File: src/rtl/event_buffer_pkg.sv
// Shared definitions for the event buffer read side: header layout, event
// counter width and the reader FSM states.
package event_buffer_pkg;

  localparam logic [3:0] HDR_MAGIC     = 4'hE;
  localparam int         HDR_MAGIC_LSB = 28;
  localparam int         HDR_CNT_LSB   = 16;
  localparam int         EVT_CNT_W     = 12;

  typedef enum logic [2:0] {
    ST_IDLE,
    ST_HEADER,
    ST_READ,
    ST_DRAIN,
    ST_DONE,
    ST_HOLD
  } state_e;

  // buf_field is the zero-extended buffer index occupying bits [15:0].
  function automatic logic [31:0] make_header(input logic [EVT_CNT_W-1:0] cnt,
                                              input logic [15:0] buf_field);
    logic [31:0] hdr;
    hdr = '0;
    hdr[HDR_MAGIC_LSB +: 4]       = HDR_MAGIC;
    hdr[HDR_CNT_LSB +: EVT_CNT_W] = cnt;
    hdr[HDR_CNT_LSB-1:0]          = buf_field;
    return hdr;
  endfunction

endpackage

File: src/rtl/event_stream_fifo.sv
// First-word-fall-through synchronous FIFO; the head entry is visible on dout
// whenever empty is low, and dout reads zero while empty.
module event_stream_fifo #(
  parameter int DEPTH = 4,
  parameter int WIDTH = 33
) (
  input  logic                       clk,
  input  logic                       rst,
  input  logic                       push,
  input  logic [WIDTH-1:0]           din,
  input  logic                       pop,
  output logic [WIDTH-1:0]           dout,
  output logic [$clog2(DEPTH+1)-1:0] count,
  output logic                       full,
  output logic                       empty
);

  localparam int PW = (DEPTH > 1) ? $clog2(DEPTH) : 1;
  localparam int CW = $clog2(DEPTH+1);

  logic [WIDTH-1:0] mem [DEPTH];
  logic [PW-1:0]    wr_ptr, rd_ptr;
  logic             do_push, do_pop;

  function automatic logic [PW-1:0] next_ptr(input logic [PW-1:0] p);
    return (p == PW'(DEPTH-1)) ? '0 : p + 1'b1;
  endfunction

  assign full    = (count == CW'(DEPTH));
  assign empty   = (count == '0);
  assign do_push = push && !full;
  assign do_pop  = pop && !empty;
  assign dout    = empty ? '0 : mem[rd_ptr];

  always_ff @(posedge clk) begin
    if (do_push) mem[wr_ptr] <= din;
  end

  always_ff @(posedge clk or posedge rst) begin
    if (rst) begin
      wr_ptr <= '0;
      rd_ptr <= '0;
      count  <= '0;
    end else begin
      if (do_push) wr_ptr <= next_ptr(wr_ptr);
      if (do_pop)  rd_ptr <= next_ptr(rd_ptr);
      case ({do_push, do_pop})
        2'b10:   count <= count + 1'b1;
        2'b01:   count <= count - 1'b1;
        default: count <= count;
      endcase
    end
  end

endmodule

File: src/rtl/event_buffer_reader.sv
// Sweeps a pending event buffer across all channel RAMs and emits it as a
// framed 32-bit stream; issue is credit-limited so RAM read latency never overflows the FIFO.
module event_buffer_reader
  import event_buffer_pkg::*;
#(
  parameter int NCHAN      = 8,
  parameter int NBUF_BITS  = 3,
  parameter int NADDR_BITS = 10,
  parameter int RD_LATENCY = 2,
  parameter int FIFO_DEPTH = 4
) (
  input  logic                            ifclk_i,
  input  logic                            ifclk_rst_i,
  input  logic                            evt_pending_i,
  input  logic [NBUF_BITS-1:0]            evt_buffer_i,
  output logic                            evt_done_o,
  output logic                            rd_en_o,
  output logic [NBUF_BITS+NADDR_BITS-1:0] rd_addr_o,
  input  logic [32*NCHAN-1:0]             rd_dat_i,
  output logic [31:0]                     m_axis_tdata,
  output logic                            m_axis_tvalid,
  input  logic                            m_axis_tready,
  output logic                            m_axis_tlast
);

  localparam int CHW  = (NCHAN > 1) ? $clog2(NCHAN) : 1;
  localparam int CNTW = $clog2(FIFO_DEPTH+1);
  localparam int IFW  = $clog2(RD_LATENCY+1);
  localparam int CRW  = $clog2(FIFO_DEPTH+RD_LATENCY+1) + 1;

  state_e                 state_q, state_d;
  logic [NBUF_BITS-1:0]   buf_q;
  logic [CHW-1:0]         ch_q;
  logic [NADDR_BITS-1:0]  addr_q;
  logic [EVT_CNT_W-1:0]   evt_cnt_q;
  logic                   tlast_seen_q;

  logic [RD_LATENCY-1:0]  vld_p;
  logic [RD_LATENCY-1:0]  last_p;
  logic [CHW-1:0]         ch_p [RD_LATENCY];

  logic [IFW-1:0]         in_flight;
  logic signed [CRW-1:0]  credit;
  logic                   issue, hdr_push, latch_evt, last_rd, stream_hs;
  logic                   fifo_push, fifo_full, fifo_empty;
  logic [CNTW-1:0]        fifo_count;
  logic [32:0]            fifo_din, fifo_dout;
  logic [31:0]            exit_dat;

  always_comb begin
    in_flight = '0;
    for (int i = 0; i < RD_LATENCY; i++) in_flight = in_flight + IFW'(vld_p[i]);
  end

  // Words already in the FIFO plus reads still in the RAM pipeline must fit.
  assign credit    = CRW'(FIFO_DEPTH) - CRW'(fifo_count) - CRW'(in_flight);
  assign last_rd   = (ch_q == CHW'(NCHAN-1)) && (addr_q == '1);
  assign stream_hs = m_axis_tvalid && m_axis_tready;

  always_comb begin
    state_d    = state_q;
    issue      = 1'b0;
    hdr_push   = 1'b0;
    latch_evt  = 1'b0;
    evt_done_o = 1'b0;
    case (state_q)
      ST_IDLE: begin
        if (evt_pending_i) begin
          latch_evt = 1'b1;
          state_d   = ST_HEADER;
        end
      end
      ST_HEADER: begin
        if (!fifo_full) begin
          hdr_push = 1'b1;
          state_d  = ST_READ;
        end
      end
      ST_READ: begin
        if (credit > 0) begin
          issue = 1'b1;
          if (last_rd) state_d = ST_DRAIN;
        end
      end
      ST_DRAIN: begin
        if ((in_flight == '0) && fifo_empty && tlast_seen_q) state_d = ST_DONE;
      end
      ST_DONE: begin
        evt_done_o = 1'b1;
        state_d    = ST_HOLD;
      end
      ST_HOLD: state_d = ST_IDLE;
      default: state_d = ST_IDLE;
    endcase
  end

  always_ff @(posedge ifclk_i or posedge ifclk_rst_i) begin
    if (ifclk_rst_i) begin
      state_q      <= ST_IDLE;
      buf_q        <= '0;
      ch_q         <= '0;
      addr_q       <= '0;
      evt_cnt_q    <= '0;
      tlast_seen_q <= 1'b0;
      vld_p        <= '0;
    end else begin
      state_q <= state_d;
      if (latch_evt) begin
        buf_q        <= evt_buffer_i;
        ch_q         <= '0;
        addr_q       <= '0;
        tlast_seen_q <= 1'b0;
      end else if (issue) begin
        addr_q <= addr_q + 1'b1;
        if (addr_q == '1) ch_q <= ch_q + 1'b1;
      end
      if (stream_hs && m_axis_tlast) tlast_seen_q <= 1'b1;
      if (state_q == ST_DONE) evt_cnt_q <= evt_cnt_q + 1'b1;
      vld_p[0] <= issue;
      for (int i = 1; i < RD_LATENCY; i++) vld_p[i] <= vld_p[i-1];
    end
  end

  // Read pipeline: channel and last-word tag follow each read through the RAM latency.
  always_ff @(posedge ifclk_i) begin
    ch_p[0]   <= ch_q;
    last_p[0] <= last_rd;
    for (int i = 1; i < RD_LATENCY; i++) begin
      ch_p[i]   <= ch_p[i-1];
      last_p[i] <= last_p[i-1];
    end
  end

  always_comb begin
    exit_dat = '0;
    for (int c = 0; c < NCHAN; c++)
      if (ch_p[RD_LATENCY-1] == CHW'(c)) exit_dat = rd_dat_i[32*c +: 32];
  end

  assign fifo_push = hdr_push || vld_p[RD_LATENCY-1];
  assign fifo_din  = hdr_push ? {1'b0, make_header(evt_cnt_q, 16'(buf_q))}
                              : {last_p[RD_LATENCY-1], exit_dat};

  event_stream_fifo #(
    .DEPTH (FIFO_DEPTH),
    .WIDTH (33)
  ) u_fifo (
    .clk   (ifclk_i),
    .rst   (ifclk_rst_i),
    .push  (fifo_push),
    .din   (fifo_din),
    .pop   (stream_hs),
    .dout  (fifo_dout),
    .count (fifo_count),
    .full  (fifo_full),
    .empty (fifo_empty)
  );

  assign rd_en_o       = issue;
  assign rd_addr_o     = issue ? {buf_q, addr_q} : '0;
  assign m_axis_tvalid = !fifo_empty;
  assign m_axis_tdata  = fifo_dout[31:0];
  assign m_axis_tlast  = fifo_dout[32];

endmodule

File: config.mk
export PLATFORM = asap7
export DESIGN_NAME = event_buffer_reader
export DESIGN_NICKNAME = d
export VERILOG_FILES = /design/src/rtl/event_buffer_pkg.sv /design/src/rtl/event_stream_fifo.sv /design/src/rtl/event_buffer_reader.sv
export SDC_FILE = /design/constraint.sdc
export NUM_CORES = 1
export LEC_CHECK = 0
export BUFFER_PORTS_ARGS = -buffer_cell BUFx2_ASAP7_75t_R
export CORE_MARGIN = 0.75
export CORE_UTILIZATION = 44
export CORNER = BC
export DETAILED_ROUTE_END_ITERATION = 8
export PLACE_DENSITY = 0.68
export SYNTH_ARGS = -nofsm -noshare
export SYNTH_HDL_FRONTEND = slang
export SYNTH_SLANG_ARGS = --single-unit
File: constraint.sdc
# times in ps, capacitances in fF
create_clock -name ifclk_i -period 220 [get_ports ifclk_i]
set_input_delay 33 -clock ifclk_i [delete_from_list [all_inputs] [get_ports ifclk_i]]
set_output_delay 33 -clock ifclk_i [all_outputs]
set_load 5 [all_outputs]
File: asap7_excerpts/config.mk
# Some lines of asap7/config.mk
# The design's config.mk overrides what is set with ?=.
export DONT_USE_CELLS          = *x1p*_ASAP7* *xp*_ASAP7*
export DONT_USE_CELLS          += SDF* ICG*
export IO_PLACER_H             ?= M4
export IO_PLACER_V             ?= M5
export MIN_ROUTING_LAYER       ?= M2
export MIN_CLK_ROUTING_LAYER   ?= M4
export MAX_ROUTING_LAYER       ?= M7
File: asap7_excerpts/tech.lef
# Some lines of asap7/lef/asap7_tech_1x_201209.lef
LAYER M2
  TYPE ROUTING ;
  DIRECTION HORIZONTAL ;
  WIDTH 0.018 ;
  PITCH 0.045 0.036 ;
END M2
LAYER M3
  TYPE ROUTING ;
  DIRECTION VERTICAL ;
  PITCH 0.036 ;
  WIDTH 0.018 ;
END M3
LAYER M4
  TYPE ROUTING ;
  DIRECTION HORIZONTAL ;
  PITCH 0.048 ;
  WIDTH 0.024 ;
END M4
LAYER M5
  TYPE ROUTING ;
  DIRECTION VERTICAL ;
  PITCH 0.048 ;
  WIDTH 0.024 ;
END M5
LAYER M6
  TYPE ROUTING ;
  DIRECTION HORIZONTAL ;
  PITCH 0.064 ;
  WIDTH 0.032 ;
END M6
LAYER M7
  TYPE ROUTING ;
  DIRECTION VERTICAL ;
  PITCH 0.064 ;
  WIDTH 0.032 ;
  TYPE ROUTING ;
  DIRECTION VERTICAL ;
END M7
# Some lines of asap7/lef/asap7sc7p5t_28_R_1x_220121a.lef
SITE asap7sc7p5t
  CLASS CORE ;
  SIZE 0.054 BY 0.270 ;
END asap7sc7p5t
File: asap7_excerpts/setRC.tcl
# Some lines of asap7/setRC.tcl
# kohm/um and fF/um, for estimates until the routed wires are extracted.
set_layer_rc -layer M2 -resistance 4.62311E-02 -capacitance 1.84542E-01
set_layer_rc -layer M3 -resistance 3.63251E-02 -capacitance 1.53955E-01
set_layer_rc -layer M4 -resistance 2.03083E-02 -capacitance 1.89434E-01
set_layer_rc -layer M5 -resistance 1.93005E-02 -capacitance 1.71593E-01
set_layer_rc -layer M6 -resistance 1.18619E-02 -capacitance 1.76146E-01
set_layer_rc -layer M7 -resistance 1.25311E-02 -capacitance 1.47030E-01
set_wire_rc -signal -resistance 3.23151E-02 -capacitance 1.73323E-01
set_wire_rc -clock -resistance 5.13971E-02 -capacitance 1.44549E-01
File: asap7_excerpts/cells.lib
/* An excerpt, not the whole library; the values are those that the flow read. It holds, for a
   selection of cell families, the type with the most instances after synthesis (run 1). It also
   covers part of the worst setup path after layout (run 1). Delay tables are given for some arcs of
   that path. Further tables are examples, with their first few index points only. Units and nominal
   conditions, the same in each file, are given once. Everything else is left out. */
/* asap7/lib/NLDM/asap7sc7p5t_AO_RVT_FF_nldm_211120.lib.gz */
library (asap7sc7p5t_AO_RVT_FF_nldm_211120) {
  delay_model : table_lookup;
  capacitive_load_unit (1,ff);
  leakage_power_unit : "1pW";
  time_unit : "1ps";
  voltage_unit : "1V";
  nom_temperature : 0;
  nom_voltage : 0.77;
  operating_conditions (PVT_0P77V_0C) {
    process : 1;
    temperature : 0;
    voltage : 0.77;
  }
  cell (AO21x1_ASAP7_75t_R) {
    area : 0.08748;
    leakage_power () {
      value : 82.0151;
    }
    pin (Y) {
      direction : output;
      function : "(A1 * A2) + (B)";
      max_capacitance : 46.08;
    }
    pin (A1) {
      direction : input;
      capacitance : 0.620008;
    }
    pin (A2) {
      direction : input;
      capacitance : 0.634173;
    }
    pin (B) {
      direction : input;
      capacitance : 0.634463;
    }
  }
}
/* asap7/lib/NLDM/asap7sc7p5t_OA_RVT_FF_nldm_211120.lib.gz */
library (asap7sc7p5t_OA_RVT_FF_nldm_211120) {
  lu_table_template (delay_template_7x7_x1) {
    variable_1 : input_net_transition;
    variable_2 : total_output_net_capacitance;
  }
  cell (OAI21x1_ASAP7_75t_R) {
    area : 0.11664;
    pin (Y) {
      direction : output;
      function : "(!A1 * !A2) + (!B)";
      max_capacitance : 46.08;
      timing () {
        related_pin : "A2";
        timing_sense : negative_unate;
        timing_type : combinational;
        cell_rise (delay_template_7x7_x1) {
          index_1 ("5, 10, 20, 40, 80, 160, 320");
          index_2 ("0.72, 1.44, 2.88, 5.76, 11.52, 23.04, 46.08");
          values ( \
            "7.62249, 9.5004, 13.1941, 20.5259, 35.1274, 64.3086, 122.646", \
            "8.79694, 10.7015, 14.4116, 21.754, 36.3768, 65.5727, 123.861", \
            "10.6223, 12.7978, 16.8088, 24.1873, 38.8103, 68.0325, 126.366", \
            "13.2696, 15.9262, 20.5735, 28.794, 43.4584, 72.717, 131.206", \
            "17.2274, 20.5181, 26.2519, 36.0986, 52.9224, 82.4706, 140.835", \
            "23.354, 27.4966, 34.5892, 46.7621, 66.4664, 100.974, 160.968", \
            "32.9131, 38.2257, 47.4283, 62.7154, 87.3468, 128.026, 197.173" \
          );
        }
      }
    }
    pin (A1) {
      direction : input;
      capacitance : 1.23921;
    }
    pin (A2) {
      direction : input;
      capacitance : 1.07892;
    }
    pin (B) {
      direction : input;
      capacitance : 1.37889;
    }
  }
}
/* asap7/lib/NLDM/asap7sc7p5t_SIMPLE_RVT_FF_nldm_211120.lib.gz */
library (asap7sc7p5t_SIMPLE_RVT_FF_nldm_250407) {
  power_lut_template (power_template_7x7) {
    variable_1 : input_transition_time;
    variable_2 : total_output_net_capacitance;
  }
  cell (AND2x2_ASAP7_75t_R) {
    area : 0.08748;
    cell_leakage_power : 91.3895;
    leakage_power () {
      value : 91.3895;
    }
    pin (Y) {
      direction : output;
      function : "(A * B)";
      max_capacitance : 92.16;
      internal_power () {
        related_pin : "B";
        rise_power (power_template_7x7) {
          index_1 ("5, 10");
          index_2 ("1.44, 2.88, 5.76");
          values ( \
            "0.577474, 0.596758, 0.615319", \
            "0.568742, 0.585598, 0.606037" \
          );
        }
      }
    }
    pin (A) {
      direction : input;
      capacitance : 0.565527;
    }
    pin (B) {
      direction : input;
      capacitance : 0.577011;
    }
  }
}
/* asap7/lib/NLDM/asap7sc7p5t_SEQ_RVT_FF_nldm_220123.lib */
library (asap7sc7p5t_SEQ_RVT_FF_nldm_220123) {
  lu_table_template (delay_template_7x7) {
    variable_1 : input_net_transition;
    variable_2 : total_output_net_capacitance;
  }
  power_lut_template (passive_power_template_7x1) {
    variable_1 : input_transition_time;
  }
  cell (DFFASRHQNx1_ASAP7_75t_R) {
    area : 0.37908;
    pin (QN) {
      direction : output;
      function : "IQN";
      max_capacitance : 46.08;
      timing () {
        related_pin : "CLK";
        timing_sense : non_unate;
        timing_type : rising_edge;
        cell_fall (delay_template_7x7) {
          index_1 ("5, 10, 20, 40, 80, 160, 320");
          index_2 ("0.72, 1.44, 2.88, 5.76, 11.52, 23.04, 46.08");
          values ( \
            "36.5224, 40.4407, 46.7566, 56.3899, 71.9257, 99.6584, 153.253", \
            "38.0546, 41.9779, 48.2945, 57.9249, 73.4601, 101.169, 154.744", \
            "40.8568, 44.7739, 51.0991, 60.73, 76.2625, 103.966, 157.508", \
            "45.0069, 48.9207, 55.2367, 64.8754, 80.4174, 108.155, 161.747", \
            "50.5199, 54.4289, 60.7485, 70.3828, 85.9414, 113.695, 167.257", \
            "57.7569, 61.6462, 67.9493, 77.5765, 93.1119, 120.851, 174.49", \
            "66.8251, 70.6945, 76.9778, 86.5942, 102.135, 129.85, 183.41" \
          );
        }
      }
    }
    pin (CLK) {
      direction : input;
      capacitance : 0.503152;
    }
    pin (D) {
      direction : input;
      capacitance : 0.623429;
    }
    pin (RESETN) {
      direction : input;
      capacitance : 0.802909;
    }
    pin (SETN) {
      direction : input;
      capacitance : 1.16446;
    }
    ff (IQN,IQNN) {
      clear : "!SETN";
      clocked_on : "CLK";
      next_state : "!D";
      preset : "!RESETN";
    }
  }
  cell (DFFHQNx1_ASAP7_75t_R) {
    area : 0.2916;
    leakage_power () {
      value : 150.698;
    }
    pin (QN) {
      direction : output;
      function : "IQN";
      max_capacitance : 46.08;
    }
    pin (CLK) {
      direction : input;
      capacitance : 0.52201;
      internal_power () {
        when : "(!D * !QN)";
        fall_power (passive_power_template_7x1) {
          index_1 ("5, 10, 20");
          values ( \
            "0.729938, 0.724046, 0.718802" \
          );
        }
      }
    }
    pin (D) {
      direction : input;
      capacitance : 0.62135;
    }
    ff (IQN,IQNN) {
      clocked_on : "CLK";
      next_state : "!D";
    }
  }
}
-- After elaboration in Yosys (flattened, before gate mapping)
Memories as Yosys holds them, arrays and structs flattened.
Cells that the tools add are included.
- output and inout port bits: 49
- memories kept: 2
- input bits: 263
- register bits: 43
- memory bits (writable): 138
- memories (memory ; words ; bits a word ; rd ports ; clocked after memory_dff ; wr ports ; line ; RTL):
    u_fifo.mem ; 4 ; 33 ; 1 ; 0 ; 1 ; event_stream_fifo.sv:21 ; logic [WIDTH-1:0] mem [DEPTH];
    ch_p ; 2 ; 3 ; 2 ; 0 ; 2 ; event_buffer_reader.sv:40 ; logic [CHW-1:0] ch_p [RD_LATENCY];
- multiplexer cells: 36
- add/subtract/negate cells: 10
- magnitude comparators: 1
- equal/unequal tests: 23
- reduce and logical (&&, ||, !) cells: 20
- operator list (operator ; count):
    32-bit two-way mux ; 8
    33-bit two-way mux ; 2
    3-bit two-way mux ; 8
    3-bit equality test, second input constant ; 7
    10-bit two-way mux ; 2
    3-bit one-hot mux with 5 select lines ; 1
    13-bit two-way mux ; 1
    12-bit by 1-bit adder with 12-bit output, second input constant ; 1
    3-bit by 2-bit equality test with 1-bit output, second input constant ; 4
    1-bit two-way mux ; 11
    10-bit by 1-bit adder with 10-bit output, second input constant ; 1
    10-bit equality test, second input constant ; 1
    2-bit inequality test, second input constant ; 5
    3-bit logical NOT ; 3
    2-bit nonzero test ; 4
    1-bit logical AND ; 7
    3-bit by 1-bit adder with 3-bit output, second input constant ; 2
    2-bit equality test, second input constant ; 3
    3-bit by 1-bit equality test with 1-bit output, second input constant ; 2
    3-bit one-hot mux with 2 select lines ; 1
    5-bit AND reduction ; 1
    2-bit by 1-bit adder with 2-bit output, second input constant ; 2
    4-bit by 1-bit greater-than comparator with 1-bit output, second input constant ; 1
    2-bit two-way mux ; 2
    other kinds (9) ; 10

-- Longest topological paths before layout
Gate-level depths: netlist (run 1).
- depth after elaboration: 10
- depth in mapped cells: 8
- gate-level depth less buffers: 5

-- By module
From an unflattened synthesis (run 1), not the netlist that was laid out.
- cell total of the unflattened synthesis: 1193
- area, all modules: 151.165 µm²
- modules (own cells, without submodules) (module ; cells each ; area each (µm²) ; instances):
    event_stream_fifo ; 734 ; 93.604 ; 1
    event_buffer_reader ; 459 ; 57.562 ; 1

-- Least setup slack after synthesis (run 1)
Ideal clock, no wire load.
- kind: register -> output
- start point: register state_q[2]
- end point: output rd_en_o
- arrival time: 198.8 ps
- required time: 187.0 ps
- setup slack: -11.8 ps
- cell stages (with the launch flop): 8
- path through: DFFASRHQNx1 -> BUFx3 -> INVx1 -> OR3x1 -> OR2x2 -> BUFx2 -> BUFx2 -> INVx1
- cells in the longest elaborated chain, start to end: 2
- RTL lines (item ; line ; RTL):
    from (decl) ; event_buffer_reader.sv:31 ; state_e state_q, state_d;
    from (signal assigned) ; event_buffer_reader.sv:107 ; state_q <= state_d;
    3-bit by 2-bit equality test with 1-bit output ; event_buffer_reader.sv:66 ; case (state_q)
    1-bit two-way mux ; event_buffer_reader.sv:66 ;
    to (decl) ; event_buffer_reader.sv:17 ; output logic rd_en_o,
Every way passes these cells.

-- Final worst setup path (run 1)
- start point: register u_fifo.count[0]
- end point: output rd_addr_o[8]
- cells in the longest elaborated chain, start to end: 6
- RTL lines (item ; line ; RTL):
    from (decl) ; event_stream_fifo.sv:13 ; output logic [$clog2(DEPTH+1)-1:0] count,
    from (signal assigned) ; event_stream_fifo.sv:48 ; 2'b10: count <= count + 1'b1;
    from (signal assigned) ; event_stream_fifo.sv:49 ; 2'b01: count <= count - 1'b1;
    from (signal assigned) ; event_stream_fifo.sv:50 ; default: count <= count;
    3-bit by 3-bit subtractor with 4-bit output ; event_buffer_reader.sv:56 ; assign credit = CRW'(FIFO_DEPTH) - CRW'(fifo_count) - CRW'(in_flight);
    4-bit by 2-bit subtractor with 4-bit output ; event_buffer_reader.sv:56 ;
    4-bit by 1-bit greater-than comparator with 1-bit output ; event_buffer_reader.sv:80 ; if (credit > 0) begin
    1-bit two-way mux ; event_buffer_reader.sv:80 ;
    1-bit two-way mux ; event_buffer_reader.sv:66 ;
    13-bit two-way mux ; event_buffer_reader.sv:160 ; assign rd_addr_o = issue ? {buf_q, addr_q} : '0;
    to (decl) ; event_buffer_reader.sv:18 ; output logic [NBUF_BITS+NADDR_BITS-1:0] rd_addr_o,
Every way passes these cells.

-- Cells and area after synthesis (run 1), for the excerpt's cell types
- cells by type (cell ; count ; area (µm²)):
    AND2x2 ; 156 ; 13.647
    DFFHQNx1 ; 140 ; 40.824
    AO21x1 ; 117 ; 10.235
    DFFASRHQNx1 ; 41 ; 15.542
    OAI21x1 ; 14 ; 1.633
    types not in the excerpt (31) ; 877 ; 84.272
    all cells ; 1345 ; 166.154

-- Worst setup path after layout (run 1), arc by arc
Extracted parasitics: loads include the wires, and delays are computed at the effective capacitance, not at the whole load.
- kind: register -> output
- launch clock arrival: 62.6 ps
- arcs (cell ; arc ; edges ; input wire delay (ps) ; input slew (ps) ; fanout ; load (fF) ; arc delay (ps)):
    DFFASRHQNx1 ; CLK->QN ; rise->fall ; 0.0 ; 13.3 ; 2 ; 1.54 ; 43.3
    BUFx3 ; A->Y ; fall->fall ; 0.1 ; 19.6 ; 4 ; 3.98 ; 19.3
    MAJx2 ; C->Y ; fall->fall ; 0.2 ; 10.5 ; 2 ; 2.19 ; 22.2
    OAI21x1 ; A2->Y ; fall->rise ; 0.2 ; 11.5 ; 2 ; 1.41 ; 10.9
    OR2x2 ; A->Y ; rise->rise ; 0.1 ; 15.3 ; 4 ; 5.32 ; 23.0
    BUFx6f ; A->Y ; rise->rise ; 0.7 ; 19.9 ; 6 ; 7.53 ; 17.3
    NOR2x1 ; B->Y ; rise->fall ; 1.3 ; 12.5 ; 1 ; 1.20 ; 8.9
    BUFx3 ; A->Y ; fall->fall ; 0.2 ; 14.9 ; 1 ; 5.13 ; 18.8
- arrival time: 229.4 ps
- required time: 187.0 ps
- setup slack: -42.4 ps

==> out/results.ini, run 1 <==
[layout]
stdcell_count = 1885
seq_area_um2 = 56.4
final_common_cell = BUFx2
final_net_count = 1993
synthToLayoutAreaGrowth_pct = 26.1
fin_util = 0.564
design_area_um2 = 210
multi_input_area_um2 = 96.8
antenna_cells = 0
n_fill_cell = 1978
mostFrequentLayoutCells = 276 x BUFx2, 156 x AND2x2, 140 x DFFHQNx1, 117 x AO21x1, 115 x INVx1
drive_gt1_frac = 0.497

[route]
remaining_drc_errors = 0
avgRoutedWirePerCell_um = 2.55
dr.pass1.iters = 4
drt_iter0_drc = 458
vias = 14400
antenna_left = 0
finalWirelength_um = 4820
viasPerCell = 7.64

[grt]
grt_max_degree = 42
track_usage = 0.129
grt_overflow = 0
grt_pass1_vias = 13200
grt_pass1_wl_um = 7070

[sta]
rsz0062_at_grt = yes
drv_slew = 0
fmax_mhz = 3810
fin_crit_ps = 262
setup_tns_ps = -1740
fin_crit_sh = 1.19
skew_ps = 4.44
hold_viol = 0
max_slew.worst_pin.slew_ps = 126
setup_viol = 48
relSlewSlack = 0.608
hold_ws_ps = 4.81
setup_ws_ps = -42.4

[worst_setup_path]
r2r_end = u_fifo.mem[1][30]$_DFFE_PP_
reg2reg_from = ch_p[0][5]$_DFF_P_
cp.required_ps = 187
crit_path_start_kind = flip-flop
r2r_cells = 7
cp-end-kind = output pin
path_class = reg -> out
reg2reg_slack_ps = 4
critPathArrivalTime_ps = 229
crit_path_max_fanout = 6

[clock_tree]
cts_max_path_buffers = 2
cts_max_level = 4
clock_sinks = 181
cts_buffers = 17
clock_latency_ps = 64
clkTransAtPathRegs_ps = 13
root_buffer = BUFx4
cts_tree = built

[run_status]
violations = setup timing
status = finished with violations

[logic_synthesis]
ys_ff_latch = 181
synth_cell_type_count = 36
synth_seq_area_share = 0.339
synthArstFlopShare = 0.227
syn_inst = 1345
synth_flop_cell = DFFHQNx1
syn_area_per_cell_um2 = 0.124
ys_warn_count = 1
netlist_area_um2 = 166

[floorplanning]
start_util = 0.447
io_pins = 312
rows = 71
coreArea_um2 = 372
die_h_um = 20.9
die_area_um2 = 438
die_w_um = 20.9

[power]
power_density_mw_per_mm2 = 39800
ir_drop_uv = 11300
leakage_nw = 137

[place]
dpl.hpwl_um = 3610
dp.cells = 1817
gp_congestion = 0.604
numPortBuffers = 311
placed_area_um2 = 197

[min_path]
hold_path.class = in -> async

[flow_run]
maxCapViolCount = 0

-- worst max-delay path by stage --
| stage | from | to | slack (ps) | cells after the start |
|---|---|---|---|---|
| floorplan | state_q[2]$_DFFE_PP0P_ | rd_addr_o[11] | -5 | 7 |
| global placement | state_q[0]$_DFFE_PP0P_ | evt_cnt_q[11]$_DFFE_PP0P_ | 9 | 5 |
| detailed placement | state_q[0]$_DFFE_PP0P_ | u_fifo.mem[3][32]$_DFFE_PP_ | 7 | 6 |
| CTS | u_fifo.count[0]$_DFFE_PP0P_ | rd_addr_o[8] | -41 | 7 |
| global route | u_fifo.count[0]$_DFFE_PP0P_ | rd_addr_o[8] | -51 | 7 |
| finish | u_fifo.count[0]$_DFFE_PP0P_ | rd_addr_o[8] | -42 | 7 |
-- metrics by stage --
| stage | setup slack [ps] | total power, W |
|---|---|---|
| floorplan | -5.14 | 0.00576 |
| CTS | -41.3 | 0.00806 |
| global placement | 8.87 | 0.00662 |
| detailed placement | 7.22 | 0.00664 |
| finish | -42.4 | 0.00835 |
| global route | -50.9 | 0.00860 |
-- cell type report --
cell class,instances,share of cell area
Clock buffer,27,0.0232
Timing Repair Buffer,437,0.190
Multi-Input combinational cell,934,0.462
Tie cell,41,0.00856
Sequential cell,181,0.269
Clock inverter,5,0.00202
Inverter,118,0.0251
Tap cell,142,0.0198
-- critical path: stages (launching register included) --
cell	delay (ps)
DFFASRHQNx1	43
BUFx3	19
MAJx2	22
OAI21x1	11
OR2x2	23
BUFx6f	17
NOR2x1	9
BUFx3	19
-- report_power, final --
part	total, W	switching [W]	internal, W
Combinational	0.00488	0.00221	0.00267
Clock	0.00108	0.000464	0.000614
Sequential	0.00239	0.000295	0.00209
Total	0.00835	0.00297	0.00538
-- registers in the layout (all words and copies together) (netlist names) --
name / cells
u_fifo.count: 3
state_q: 3
u_fifo.wr_ptr: 2
evt_cnt_q: 12
vld_p: 2
ch_p: 6
last_p: 2
u_fifo.rd_ptr: 2
ch_q: 3
u_fifo.mem: 132
buf_q: 3
addr_q: 10
tlast_seen_q: 1
-- routing by layer --
metal	track usage	routed length (um)	part of all wire
M3	0.250	2250	0.47
M4	0.0552	648	0.13
M6	0	0	0
M2	0.301	1800	0.37
M5	0.0255	121	0.025
M7	0	0	0
-- repair_timing --
action                                  CTS  global route
gates resized for setup                  97            67
setup buffers                            16             3
hold buffers                              9             0
cloned                                    1             7
endpoints found under the setup margin   49            51
pin swaps                                 3             8
hold endpoints to repair                 19             0
-- cell usage after synthesis, drive strengths merged (5+ instances only) --
cell type,n,area (um^2)
XNOR2,10,1.60
NOR2,38,3.32
AND2,156,13.6
AO21,117,10.2
AO22,65,8.53
DFFASRHQN,41,15.5
DFFHQN,140,40.8
AND3,89,7.79
OR3,23,2.01
OA211,82,9.56
AND4,5,0.510
BUF,111,8.25
OR2,6,0.525
AO32,18,2.10
INV,118,5.18
OAI21,14,1.63
OA21,98,10.0
OA31,17,3.72
AO221,32,4.67
OR4,20,2.06
XOR2,13,2.08
NAND2,116,10.3
-- kinds of logic after synthesis --
kind of cell | after synthesis | synth area share
xor gates and xnor gates | 23 | 0.0222
other | 1 | 0.000263
DFF | 181 | 0.339
AOI/OAI and AO/OA | 450 | 0.310
and+or+nand+nor | 460 | 0.247
buffers and inverters | 229 | 0.0808
adders and majority gates | 1 | 0.000790
Note: power is estimated with default switching activity, not from simulation.
==> run 2: changes to the inputs <==
Settings changed: HOLD_SLACK_MARGIN set to 15.0.
==> out/results.ini, run 2 (synthesis gave the netlist of run 1 again) <==
[worst_setup_path]
cp-end-kind = output pin
reg2reg_slack_ps = 2
crit_path_max_fanout = 6
crit_path_max_incr_delay_ps = 43
crit_path_start_kind = flip-flop
path_class = reg -> out
critPathBufInv = 3
crit_chain = BUFx3 > MAJx2 > OAI21x1 > OR2x2 > BUFx6f > NOR2x1 > BUFx3
r2r_end = u_fifo.mem[1][29]$_DFFE_PP_
cp_top_family = buffers and inverters
r2r_cells = 7
reg2reg_from = ch_p[0][3]$_DFF_P_
cp.required_ps = 187
slowest_stage = DFFASRHQNx1
crit_path_frequent_cell = BUFx3
cp.depth = 7
crit_start = u_fifo.count[0]$_DFFE_PP0P_
critPathArrivalTime_ps = 230
endpoint = rd_addr_o[8]

[sta]
fmax_mhz = 3810
fin_crit_sh = 1.19
relSlewSlack = 0.589
setup_ws_ps = -42.8
rsz0062_at_grt = yes
drv_slew = 0
max_slew.worst_pin.slew_ps = 132
fin_crit_ps = 263
setup_tns_ps = -1756
skew_ps = 4.70
hold_viol = 0
setup_viol = 48

[power]
leakage_nw = 137
internal_power_w = 0.00538
ir_drop_uv = 11300
pwr-share-seq = 0.286
switching_share = 0.355
power.switching_w = 0.00297
comb_power_share = 0.585
power_density_mw_per_mm2 = 39800
p_clk_frac = 0.129

[layout]
largest_register_ffs = 132
drive_gt1_frac = 0.499
fin_util = 0.565
antenna_cells = 0
synthToLayoutAreaGrowth_pct = 26.4
final_net_count = 1999
multi_input_area_um2 = 96.8
seq_area_um2 = 56.4
mostFrequentLayoutCells = 282 x BUFx2, 156 x AND2x2, 140 x DFFHQNx1, 117 x AO21x1, 115 x INVx1
reg.largest.list = u_fifo.mem (132), evt_cnt_q (12), addr_q (10)
n_fill_cell = 1975
final_common_cell = BUFx2
largest_register = u_fifo.mem

[grt]
track_usage = 0.129
grt_overflow = 0
grt_max_degree = 42
grt_pass1_wl_um = 7070
grt_pass1_vias = 13300

[route]
dr.pass1.iters = 4
antenna_left = 0
wl_m2_um = 1790
remaining_drc_errors = 0
dr_wl_m4_um = 659
vias = 14500
wl_m3_um = 2240
drt_iter0_drc = 452
avgRoutedWirePerCell_um = 2.55
viasPerCell = 7.65
finalWirelength_um = 4820

[run_status]
violations = setup timing
status = finished with violations

[min_path]
hold_path.class = in -> async

[clock_tree]
clkTransAtPathRegs_ps = 13
root_buffer = BUFx4
clock_sinks = 181
cts_buffers = 17
cts_tree = built
clock_latency_ps = 64
cts_max_level = 4
cts_max_path_buffers = 2

[floorplanning]
rows = 71
die_h_um = 20.9
io_pins = 312
die_area_um2 = 438
start_util = 0.447
coreArea_um2 = 372
die_w_um = 20.9

[flow_run]
maxCapViolCount = 0

[place]
numPortBuffers = 311
gp_congestion = 0.604
dpl.hpwl_um = 3610

## run 2: cell types whose count changed in the layout (fill, tap and decap cells not counted)
cell	before	now
BUFx2	276	282
## run 2: power groups by stage
| stage | clock, W | sequential, W | combinational, W |
|---|---|---|---|
| final | 0.00108 | 0.00239 | 0.00488 |
| after global routing | 0.00112 | 0.00241 | 0.00507 |
| after CTS | 0.00108 | 0.00238 | 0.00460 |
| after detailed placement | 0 | 0.00243 | 0.00422 |
| after global placement | 0 | 0.00243 | 0.00419 |
| after floorplan | 0 | 0.00241 | 0.00335 |
## run 2: layout make-up
class                   instances  area share
repair buffers                443       0.192
flip-flops and latches        181       0.268
clock buffers                  27      0.0232
multi-input cells             934       0.461
inverters                     118      0.0251
clock inverters                 5     0.00201
well taps                     142      0.0197
tie cells                      41     0.00854
## run 2: routing by layer
metal	vias up	track usage	share of wire
M6	0	0	0
M4	154	0.0552	0.14
M5	0	0.0255	0.027
M2	7633	0.301	0.37
M7	-	0	0
M1	5457	-	-
M3	1225	0.251	0.46
## run 2: stage by stage
stage	cells	area (um^2)	worst slack (ps)	total power (W)	hold slack, ps
floorplan	1385	168	-5.14	0.00576	28.2
global placement	1817	197	8.87	0.00662	28.3
detailed placement	1817	197	7.22	0.00664	28.7
CTS	1880	207	-41.3	0.00807	15.9
global route	1891	210	-50.8	0.00860	15.9
finish	1891	210	-42.8	0.00835	15.1
## run 2: worst min path at each step
stage	cells after the start	startpoint	slack [ps]	to
final	5	ifclk_rst_i	15	addr_q[3]$_DFFE_PP0P_
after global routing	5	evt_buffer_i[0]	16	buf_q[0]$_DFFE_PP0P_
after CTS	5	evt_buffer_i[0]	16	buf_q[0]$_DFFE_PP0P_
after detailed placement	1	ch_p[0][2]$_DFF_P_	29	ch_p[0][5]$_DFF_P_
after global placement	1	last_p[0]$_DFF_P_	28	last_p[1]$_DFF_P_
after floorplan	1	ch_p[0][0]$_DFF_P_	28	ch_p[0][3]$_DFF_P_
## run 2: worst register-to-register path: stages, from the launching register on
cell	delay [ps]
DFFHQNx1	47
BUFx6f	22
BUFx6f	27
AND2x2	30
AO21x1	17
AO221x1	22
AO21x1	25
OA21x2	23
## run 2: timing repair
item                                   4_1_cts  5_1_grt
setup buffers                               16        3
gates resized for setup                     97       67
gates cloned                                 1        7
endpoints found under the hold margin       48        1
pin swaps                                    3        8
setup endpoints to repair                   49       51
hold buffers                                14        1
